==> config.mk <==
export PLATFORM = asap7
export DESIGN_NAME = input_debouncer
export DESIGN_NICKNAME = d
export VERILOG_FILES = /design/src/rtl/debounce_pkg.sv /design/src/rtl/sync_2ff.sv /design/src/rtl/input_debouncer.sv
export SDC_FILE = /design/constraint.sdc
export NUM_CORES = 1
export LEC_CHECK = 0
export BUFFER_PORTS_ARGS = -buffer_cell BUFx4_ASAP7_75t_R
export CORE_AREA = 3 3 7.1 7.3
export CORNER = BC
export CTS_CLUSTER_SIZE = 14
export DETAILED_ROUTE_END_ITERATION = 10
export DIE_AREA = 0 0 10.1 10.3
export SLEW_MARGIN = 30
export SYNTH_ARGS = -nofsm -noshare
export SYNTH_HDL_FRONTEND = slang
export SYNTH_SLANG_ARGS = --single-unit
==> constraint.sdc <==
# times in ps, capacitances in fF
create_clock -name clk -period 170 [get_ports clk]
set_input_delay 0 -clock clk [delete_from_list [all_inputs] [get_ports clk]]
set_output_delay 0 -clock clk [all_outputs]
set_load 2 [all_outputs]
==> src/rtl/debounce_pkg.sv <==
// Shared constants and helpers for the input debouncer and its neighbouring
// edge-detector stages. The edge-detector benches reuse the same defaults.
package debounce_pkg;

    localparam int DEBOUNCE_CYCLES_DEF = 4;
    localparam int GLITCH_W_DEF        = 8;

    // Per-cycle decision taken by the stability counter.
    typedef enum logic [1:0] {
        ACT_HOLD  = 2'd0,   // nothing pending, or logic disabled
        ACT_ABORT = 2'd1,   // input returned to dout before the window closed
        ACT_COUNT = 2'd2,   // disagreement continues, window still open
        ACT_FLIP  = 2'd3    // disagreement lasted the full window
    } deb_act_t;

    // Ceiling log2, never below 1 so a counter always has at least one bit.
    function automatic int clog2_min1(input int value);
        int w_v;
        w_v = 0;
        for (int i = 0; i < 31; i++) begin
            if ((32'sd1 <<< i) < value) begin
                w_v = i + 1;
            end else begin
                w_v = w_v;
            end
        end
        if (w_v < 1) begin
            w_v = 1;
        end else begin
            w_v = w_v;
        end
        return w_v;
    endfunction

endpackage

==> src/rtl/sync_2ff.sv <==
// Two-flop synchroniser for a single asynchronous level. Resets to 0.
// Reusable by any stage that needs to bring a raw pin into the clk domain.
module sync_2ff (
    input  logic clk,
    input  logic rst,
    input  logic d,
    output logic q
);

    logic sync1_r;
    logic sync2_r;

    // Shift the raw level through two flops; runs every cycle.
    always_ff @(posedge clk) begin
        if (rst) begin
            sync1_r <= 1'b0;
            sync2_r <= 1'b0;
        end else begin
            sync1_r <= d;
            sync2_r <= sync1_r;
        end
    end

    assign q = sync2_r;

endmodule

==> src/rtl/input_debouncer.sv <==
// Input debouncer: synchronises a raw level and only lets dout follow it once
// the synchronised value has disagreed with dout for DEBOUNCE_CYCLES
// consecutive enabled clocks. dout feeds the edge detectors' jj input.
// Optional feature macro: GLITCH_COUNT_EN (saturating count of aborted
// transitions on glitch_cnt; when undefined glitch_cnt is tied to zero).
module input_debouncer
    import debounce_pkg::*;
#(
    parameter int DEBOUNCE_CYCLES = DEBOUNCE_CYCLES_DEF,
    parameter int GLITCH_W        = GLITCH_W_DEF
) (
    input  logic                clk,
    input  logic                rst,
    input  logic                din,
    input  logic                enable,
    output logic                dout,
    output logic                busy,
    output logic [GLITCH_W-1:0] glitch_cnt
);

    localparam int             CNT_W    = clog2_min1(DEBOUNCE_CYCLES);
    localparam logic [CNT_W-1:0] CNT_LAST = CNT_W'(DEBOUNCE_CYCLES - 1);
    localparam logic [CNT_W-1:0] CNT_ZERO = {CNT_W{1'b0}};
    localparam logic [CNT_W-1:0] CNT_ONE  = CNT_W'(1);

    logic             sync2_s;
    logic             diff_s;
    deb_act_t         act_s;
    logic [CNT_W-1:0] cnt_nxt_s;
    logic             dout_nxt_s;
    logic [CNT_W-1:0] cnt_r;
    logic             dout_r;
    logic             busy_r;

    sync_2ff u_sync (
        .clk (clk),
        .rst (rst),
        .d   (din),
        .q   (sync2_s)
    );

    // Decide what the stability counter does this cycle and derive next state.
    always_comb begin
        diff_s     = sync2_s ^ dout_r;
        act_s      = ACT_HOLD;
        cnt_nxt_s  = cnt_r;
        dout_nxt_s = dout_r;

        if (!enable) begin
            act_s = ACT_HOLD;
        end else if (!diff_s) begin
            act_s = (cnt_r != CNT_ZERO) ? ACT_ABORT : ACT_HOLD;
        end else begin
            act_s = (cnt_r == CNT_LAST) ? ACT_FLIP : ACT_COUNT;
        end

        case (act_s)
            ACT_HOLD: begin
                cnt_nxt_s  = cnt_r;
                dout_nxt_s = dout_r;
            end
            ACT_ABORT: begin
                cnt_nxt_s  = CNT_ZERO;
                dout_nxt_s = dout_r;
            end
            ACT_COUNT: begin
                cnt_nxt_s  = cnt_r + CNT_ONE;
                dout_nxt_s = dout_r;
            end
            ACT_FLIP: begin
                cnt_nxt_s  = CNT_ZERO;
                dout_nxt_s = sync2_s;
            end
            default: begin
                cnt_nxt_s  = cnt_r;
                dout_nxt_s = dout_r;
            end
        endcase
    end

    // Stability counter, debounced level and pending flag registers.
    always_ff @(posedge clk) begin
        if (rst) begin
            cnt_r  <= CNT_ZERO;
            dout_r <= 1'b0;
            busy_r <= 1'b0;
        end else begin
            cnt_r  <= cnt_nxt_s;
            dout_r <= dout_nxt_s;
            busy_r <= (cnt_nxt_s != CNT_ZERO);
        end
    end

    assign dout = dout_r;
    assign busy = busy_r;

`ifdef GLITCH_COUNT_EN
    localparam logic [GLITCH_W-1:0] GLITCH_MAX = {GLITCH_W{1'b1}};
    localparam logic [GLITCH_W-1:0] GLITCH_ONE = GLITCH_W'(1);

    logic [GLITCH_W-1:0] glitch_r;

    // Count aborted transitions, saturating at all-ones instead of wrapping.
    always_ff @(posedge clk) begin
        if (rst) begin
            glitch_r <= {GLITCH_W{1'b0}};
        end else if ((act_s == ACT_ABORT) && (glitch_r != GLITCH_MAX)) begin
            glitch_r <= glitch_r + GLITCH_ONE;
        end else begin
            glitch_r <= glitch_r;
        end
    end

    assign glitch_cnt = glitch_r;
`else
    assign glitch_cnt = {GLITCH_W{1'b0}};
`endif

endmodule

Word level (Yosys, flattened, before mapping)
Cells that the tools add are included.
{"block": "word_totals", "out_inout_bits": 10, "reg_bits": 6, "in_bits": 4}
{"block": "op_classes", "addsub": 1, "eq_ne": 4, "muxes": 6, "n_reduce_logical": 5, "bitwise_logic": 1}
{"operator": "$eq 2x2->1 const B", "count": 3}
{"operator": "$pmux 2 s3", "count": 1}
{"operator": "$mux 2", "count": 2}
{"operator": "$reduce_bool 2->1", "count": 2}
{"operator": "$mux 1", "count": 3}
{"operator": "$reduce_or 3->1", "count": 1}
{"operator": "$add 2x1->2 const B", "count": 1}
{"operator": "$eq 2x1->1 const B", "count": 1}
{"operator": "$logic_not 2->1", "count": 1}
{"operator": "$reduce_or 2->1", "count": 1}
{"operator": "$xor 1x1->1", "count": 1}

Longest topological paths before layout
Gate-level depths: netlist of run 1.
{"block": "depth", "depth_word": 8, "mapped_depth": 4}

Cells and area by module
Synthesis of run 1 repeated with hierarchy kept, for this count alone.
{"block": "unflattened", "hier_cells": 40, "area_unflattened_um2": 4.709}
{"module": "input_debouncer", "seq_area_each_um2": 1.166, "area_per_inst_um2": 3.791, "n_inst": 1, "cells_each": 34}
{"module": "sync_2ff", "seq_area_each_um2": 0.583, "area_per_inst_um2": 0.919, "n_inst": 1, "cells_each": 6}

Least setup slack after synthesis of run 1
No wires, ideal clock.
{"block": "synth_path", "path_type": "reg-to-reg", "startpoint": "register dout_r, in the netlist dout", "endpoint": "register cnt_r[1]", "arrival_time_ps": 107.2, "setup_ps": 15.1, "slack_ps": 47.7, "stages_incl_launch_ff": 4, "path_cell_list": "DFFHQNx1 XOR2x1 AND4x1 OA31x2"}
{"block": "synth_via", "elab_chain_len": 6, "elab_cells_between_ends": 9, "cone_classes": "eq/ne (3); mux (3); bitwise (1); reduce/logical (2)"}
{"item": "start, declared", "line": "input_debouncer.sv:32", "text": "logic dout_r;"}
{"item": "start signal, assigned", "line": "input_debouncer.sv:89", "text": "dout_r <= dout_nxt_s;"}
{"item": "$xor 1x1->1 *", "line": "input_debouncer.sv:44", "text": "diff_s = sync2_s ^ dout_r;"}
{"item": "$mux 2 *", "line": "input_debouncer.sv:51", "text": "end else if (!diff_s) begin"}
{"item": "$mux 2 *", "line": "input_debouncer.sv:49", "text": "if (!enable) begin"}
{"item": "$eq 2x2->1 or $eq 2x1->1 (tied branches)", "line": "input_debouncer.sv:57", "text": "case (act_s)"}
{"item": "$reduce_or 2->1 (no line)"}
{"item": "$pmux 2 s3 *", "line": "input_debouncer.sv:57"}
{"item": "end signal, assigned", "line": "input_debouncer.sv:88", "text": "cnt_r <= cnt_nxt_s;"}
{"item": "end, declared", "line": "input_debouncer.sv:31", "text": "logic [CNT_W-1:0] cnt_r;"}
Mark *: on every way between the ends. The rest lies on a longest branch, timed or not.
A chain may end at the register's enable or synchronous reset.

Worst setup path in the final report of run 1
Same ends and word-level chain as after synthesis.

==> results.json, run 1 <==
{
  "fin_crit_sh_pct": 71.3,
  "track_usage_pct": 1.24,
  "layout_common_cells": "8 x TIELOx1, 6 x INVx1, 6 x DFFHQNx1, 6 x BUFx2, 5 x BUFx4",
  "fin_ws_ps": 48.8,
  "syn_area_sq_um": 4.59,
  "cts_made_buffers": 3,
  "initial_core_util_pct": 28.0,
  "cts_root_buf": "BUFx2",
  "worst_pin_slew_ps": 39.2,
  "synth.avg_cell_area_sq_um": 0.118,
  "clock.fmax_mhz": 8250,
  "power_frac_seq_pct": 50.1,
  "rows": 15,
  "clock-sinks": 6,
  "nFillCells": 85,
  "status": "complete, no violations",
  "nNetsFinal": 54,
  "grt_pass1_wl_microns": 143,
  "synth-seq-cells": 6,
  "path_max_fanout": 4,
  "fin_util_pct": 36.5,
  "clkLatencyLatePin_ps": 26,
  "cp.arrival_ps": 138,
  "cp.required_ps": 187,
  "cp-end-kind": "register",
  "first_global_vias": 276,
  "drc": 0,
  "fin_crit_ps": 121,
  "hold_viol": 0,
  "cts_resized": 0,
  "io_pins": 14,
  "grt_overflow": 0,
  "slew_violations": 0,
  "wl_per_cell_microns": 1.19,
  "slew_headroom_pct": 87.8,
  "pre_cts_slack_ps": 44.7,
  "hold_class": "primary input to register",
  "dieArea_sq_um": 104,
  "port_buffers": 5,
  "cts_tree": "done",
  "setup_viol": 0,
  "viasPerCell": 3.58,
  "skew_ps": 0.980,
  "drtAntennaViolNets": 0,
  "final_area_sq_um": 5.99,
  "p_per_area_nw_per_um2": 18700,
  "cts_buffer_depth": 2,
  "drv_cap": 0,
  "diodes": 0,
  "r2r_slack_ps": 49,
  "cp-start-kind": "register",
  "setup_tns_ps": 0,
  "die_h_microns": 10.3,
  "place_congestion": 0.432,
  "first_pass_iters": 2,
  "p_clk_share_pct": 36.8,
  "grt_max_degree": 8,
  "drive_gt1_share_pct": 37.5,
  "internal_power_mw": 0.0854,
  "synthToLayoutAreaGrowth_pct": 30.5,
  "clk_pin_slew_ps": 9,
  "p_switching_mw": 0.0268,
  "placedInstanceArea_sq_um": 5.55,
  "netlist-cell-type-count": 16,
  "synth_cells": 39,
  "swShare_pct": 23.9,
  "vias": 279,
  "seq_area_frac_synth_pct": 38.1,
  "core_region_area_sq_um": 16.4,
  "crit_type": "register to register",
  "final_common_cell": "TIELOx1",
  "htreeDepth": 1,
  "dp_hpwl_microns": 83.3,
  "rsz0062_at_grt": "no",
  "max-vdd-ir-drop_v": 0.00385,
  "routed_wl_microns": 93,
  "power_frac_comb_pct": 13.1,
  "first_iter_violations": 2,
  "ys_warn_count": 1,
  "die_x_microns": 10.1,
  "cellLeakagePower_nw": 3.02
}
## worst max-delay path, stage by stage, from the launching register on
cell	delay [ps]
DFFHQNx1	43
XOR2x1	23
AND4x1	25
OA31x2	22
## final cells by class
type	instances	area (sq um)	area share, %
Sequential cell	6	1.75	29.2
Inverter	7	0.335	5.60
Tap cell	30	0.875	14.6
Clock buffer	3	0.219	3.65
Multi-Input combinational cell	16	1.74	29.0
Tie cell	8	0.350	5.84
Timing Repair Buffer	8	0.729	12.2
## timing repair
action | 4_1_cts | 5_1_grt
setup buffers | 0 | 0
hold endpoints to repair | 2 | 0
hold buffers | 3 | 0
## cells by family (layout without fill, tap and decap cells)
group / count (synthesis) / in the layout / share of synthesized area [%]
xor gates and xnor gates: 1 / 1 / 3.81
buffers and inverters: 16 / 18 / 23.2
other: 1 / 8 / 0.952
AOI/OAI and AO/OA: 5 / 5 / 14.3
DFF: 6 / 6 / 38.1
and+or+nand+nor: 10 / 10 / 19.7
## routing by layer
layer  up-vias  global-route usage, %  part of all wire, %  wire length, microns
M1         125                      -                    -                     -
M2         123                   2.07                   34                    32
M3          21                   1.76                   35                    33
M4          10                  0.864                   14                    13
M5           0                   1.60                   14                    13
M6           0                      0                    0                     0
M7           -                      0                    0                     0
## metrics by stage
step | power (mW) | std cells | hold slack, ps
finish | 0.112 | 78 | 3.59
global route | 0.116 | 78 | 3.08
CTS | 0.113 | 78 | 3.04
detailed placement | 0.0705 | 72 | 12.7
global placement | 0.0705 | 72 | 13.4
floorplan | 0.0716 | 46 | -4.79
## cells in the mapped netlist (all sizes together)
| master | n | area (sq um) |
|---|---|---|
| BUF | 9 | 0.729 |
| INV | 7 | 0.335 |
| DFFHQN | 6 | 1.75 |
| AND3 | 3 | 0.262 |
| NOR2 | 3 | 0.262 |
| OA211 | 2 | 0.233 |
| OA21 | 2 | 0.204 |
| AND2 | 1 | 0.0875 |
| AND4 | 1 | 0.102 |
| OA31 | 1 | 0.219 |
| OR3 | 1 | 0.0875 |
| OR4 | 1 | 0.102 |
| TIELO | 1 | 0.0437 |
| XOR2 | 1 | 0.175 |
## flip-flops by register name (all words and copies together) (netlist names)
| name | count |
|---|---|
| busy | 1 |
| cnt_r | 2 |
| dout | 1 |
| u_sync.q | 1 |
| u_sync.sync1_r | 1 |
## power by group through the flow
stage          combinational, mW  sequential [mW]  clock (mW)
2_1_floorplan             0.0142           0.0573           0
3_3_place_gp              0.0131           0.0574           0
3_5_place_dp              0.0130           0.0574           0
4_1_cts                   0.0146           0.0562      0.0422
5_1_grt                   0.0159           0.0562      0.0436
6_report                  0.0147           0.0562      0.0412
## path summary, 6_finish.rpt
path | startpoint | depth (start not counted) | endpoint
hold reg to reg | u_sync.sync1_r$_SDFF_PP0_ | 1 | u_sync.q$_SDFF_PP0_
setup / recovery | dout$_SDFFE_PP0N_ | 3 | cnt_r[1]$_SDFF_PP0_
setup reg to reg | dout$_SDFFE_PP0N_ | 3 | cnt_r[1]$_SDFF_PP0_
hold / removal | din | 3 | u_sync.sync1_r$_SDFF_PP0_
Power figures use the tool's default switching activity.
==> inputs of run 2 (changes only) <==
==> constraint.sdc (replaced) <==
# times in ps, capacitances in fF
create_clock -name clk -period 100 [get_ports clk]
set_input_delay 0 -clock clk [delete_from_list [all_inputs] [get_ports clk]]
set_output_delay 0 -clock clk [all_outputs]
set_load 2 [all_outputs]
==> run 2 against run 1 <==
Effect of this change: the run now ends with negative setup slack unresolved; worst setup slack worse by 69 ps; clock power up 71%; global-route usage barely moved; flip-flop and latch count did not move; combinational power is 78% higher; power is 71% higher; non-clock buffer count is 3 higher; register-to-register slack got worse by 69 ps; critical path depth stayed put; first-iteration DRC count fell by 100%.
==> results.json, run 2 (synthesized netlist as in run 1, its figures left out) <==
{
  "initial_core_util_pct": 28.0,
  "diodes": 0,
  "rsz0062_at_grt": "yes",
  "place_congestion": 0.433,
  "dieArea_sq_um": 104,
  "cts_root_buf": "BUFx2",
  "hold_viol": 0,
  "r2r_slack_ps": -20,
  "cp-end-kind": "register",
  "clock.fmax_mhz": 8340,
  "cp.required_ps": 117,
  "max-vdd-ir-drop_v": 0.00742,
  "path_max_fanout": 4,
  "p_per_area_nw_per_um2": 30500,
  "pre_cts_slack_ps": -24.6,
  "port_buffers": 5,
  "r2r_start": "dout$_SDFFE_PP0N_",
  "track_usage_pct": 1.24,
  "dp_hpwl_microns": 83,
  "clock-sinks": 6,
  "clkLatencyLatePin_ps": 26,
  "cpPeakStageDelay_ps": 42,
  "grt_pass1_wl_microns": 144,
  "skew_ps": 1.07,
  "stdcell_count": 81,
  "nNetsFinal": 57,
  "die_x_microns": 10.1,
  "failed_checks": "negative setup slack",
  "core_region_area_sq_um": 16.4,
  "critical_path.slowest_cell": "DFFHQNx1",
  "cp_cell_sequence": "XOR2x1 > AND4x1 > OA31x2",
  "final_common_cell": "TIELOx1",
  "setup_viol": 4,
  "swShare_pct": 24.1,
  "cts_buffer_depth": 2,
  "grt_overflow": 0,
  "whs_path_depth": 3,
  "grt_max_degree": 8,
  "slew_headroom_pct": 91.1,
  "power_frac_comb_pct": 13.6,
  "min_from": "din",
  "slew_violations": 0,
  "wl_per_cell_microns": 1.20,
  "worst_pin_slew_ps": 28.5,
  "hold_class": "primary input to register",
  "die_h_microns": 10.3,
  "nFillCells": 84,
  "status": "complete, but fails checks",
  "cp-start-kind": "register",
  "crit_type": "register to register",
  "cellLeakagePower_nw": 3.53,
  "cts_made_buffers": 3,
  "clk_pin_slew_ps": 9,
  "viasPerCell": 3.91,
  "first_iter_violations": 0,
  "vias": 317,
  "drive_gt1_share_pct": 43.1,
  "rows": 15,
  "whs_ps": 3.41,
  "regMostFlops": "cnt_r",
  "cp.arrival_ps": 137,
  "drtAntennaViolNets": 0,
  "io_pins": 14,
  "largest_reg_flops": 2,
  "power_frac_seq_pct": 49.6,
  "worstReg2RegEnd": "cnt_r[1]$_SDFF_PP0_",
  "htreeDepth": 1,
  "synthToLayoutAreaGrowth_pct": 36.8,
  "internal_power_mw": 0.146,
  "p_switching_mw": 0.0462,
  "first_global_vias": 308,
  "routed_wl_microns": 97,
  "min_to": "u_sync.sync1_r$_SDFF_PP0_",
  "drv_cap": 0,
  "cts_tree": "done",
  "r2r_cells": 3,
  "fin_crit_sh_pct": 120,
  "layout_common_cells": "8 x TIELOx1, 6 x DFFHQNx1, 6 x BUFx2",
  "first_pass_iters": 1,
  "drc": 0,
  "dp_cells": 74,
  "fin_ws_ps": -19.9,
  "p_clk_share_pct": 36.8,
  "fin_crit_ps": 120
}
## run 2: repair_timing
item | 4_1_cts | 5_1_grt
pin swaps | 3 | 2
setup buffers | 1 | 0
hold buffers | 3 | 0
hold endpoints to repair | 2 | 0
resized for setup | 1 | 1
endpoints found under the setup margin | 5 | 5
## run 2: how the worst max path moves through the flow
stage / start / to / slack (ps) / cells after the start
detailed placement: u_sync.q$_SDFF_PP0_ / cnt_r[1]$_SDFF_PP0_ / -25 / 3
floorplan: u_sync.q$_SDFF_PP0_ / cnt_r[1]$_SDFF_PP0_ / -21 / 3
finish: dout$_SDFFE_PP0N_ / cnt_r[1]$_SDFF_PP0_ / -20 / 3
CTS: dout$_SDFFE_PP0N_ / cnt_r[1]$_SDFF_PP0_ / -20 / 3
global route: dout$_SDFFE_PP0N_ / cnt_r[1]$_SDFF_PP0_ / -22 / 3
global placement: u_sync.q$_SDFF_PP0_ / cnt_r[1]$_SDFF_PP0_ / -25 / 3
## run 2: critical path, delay by kind of cell (launching register included)
kind / cells / cell delay [ps]
AO/OA/AOI/OAI: 1 / 19
XOR/XNOR: 1 / 23
flip-flops: 1 / 42
AND/OR/NAND/NOR: 1 / 25
## run 2: per-layer routing
metal	wire length (microns)	part of all wire [%]	GRT usage, %	up-vias
M1	-	-	-	130
M2	30	31	1.77	156
M3	46	47	2.21	19
M4	7	7.2	0.511	12
M5	12	12	1.67	0
M6	0	0	0	0
M7	0	0	0	-
## run 2: area by class of cell
| cell class | instances | area (sq um) | area share [%] |
|---|---|---|---|
| inverters | 7 | 0.350 | 5.57 |
| clock buffers | 3 | 0.219 | 3.48 |
| multi-input cells | 16 | 1.74 | 27.6 |
| repair buffers | 11 | 1.01 | 16.0 |
| well taps | 30 | 0.875 | 13.9 |
| flip-flops and latches | 6 | 1.75 | 27.8 |
| tie cells | 8 | 0.350 | 5.57 |
## run 2: stage by stage
stage               TNS [ps]  area, sq um  total power, mW  utilization, %
floorplan              -57.5         4.90            0.122               -
global placement       -69.7         5.73            0.120            34.9
detailed placement     -68.7         5.73            0.120            34.9
CTS                    -46.4         6.27            0.192            38.2
global route           -52.5         6.28            0.199            38.3
finish                 -44.2         6.28            0.192            38.3
## run 2: power by group through the flow
stage	Sequential [mW]	Combinational (mW)	Clock, mW
CTS	0.0952	0.0257	0.0716
global placement	0.0974	0.0231	0
detailed placement	0.0974	0.0230	0
finish	0.0952	0.0261	0.0706
floorplan	0.0975	0.0242	0
global route	0.0951	0.0279	0.0758
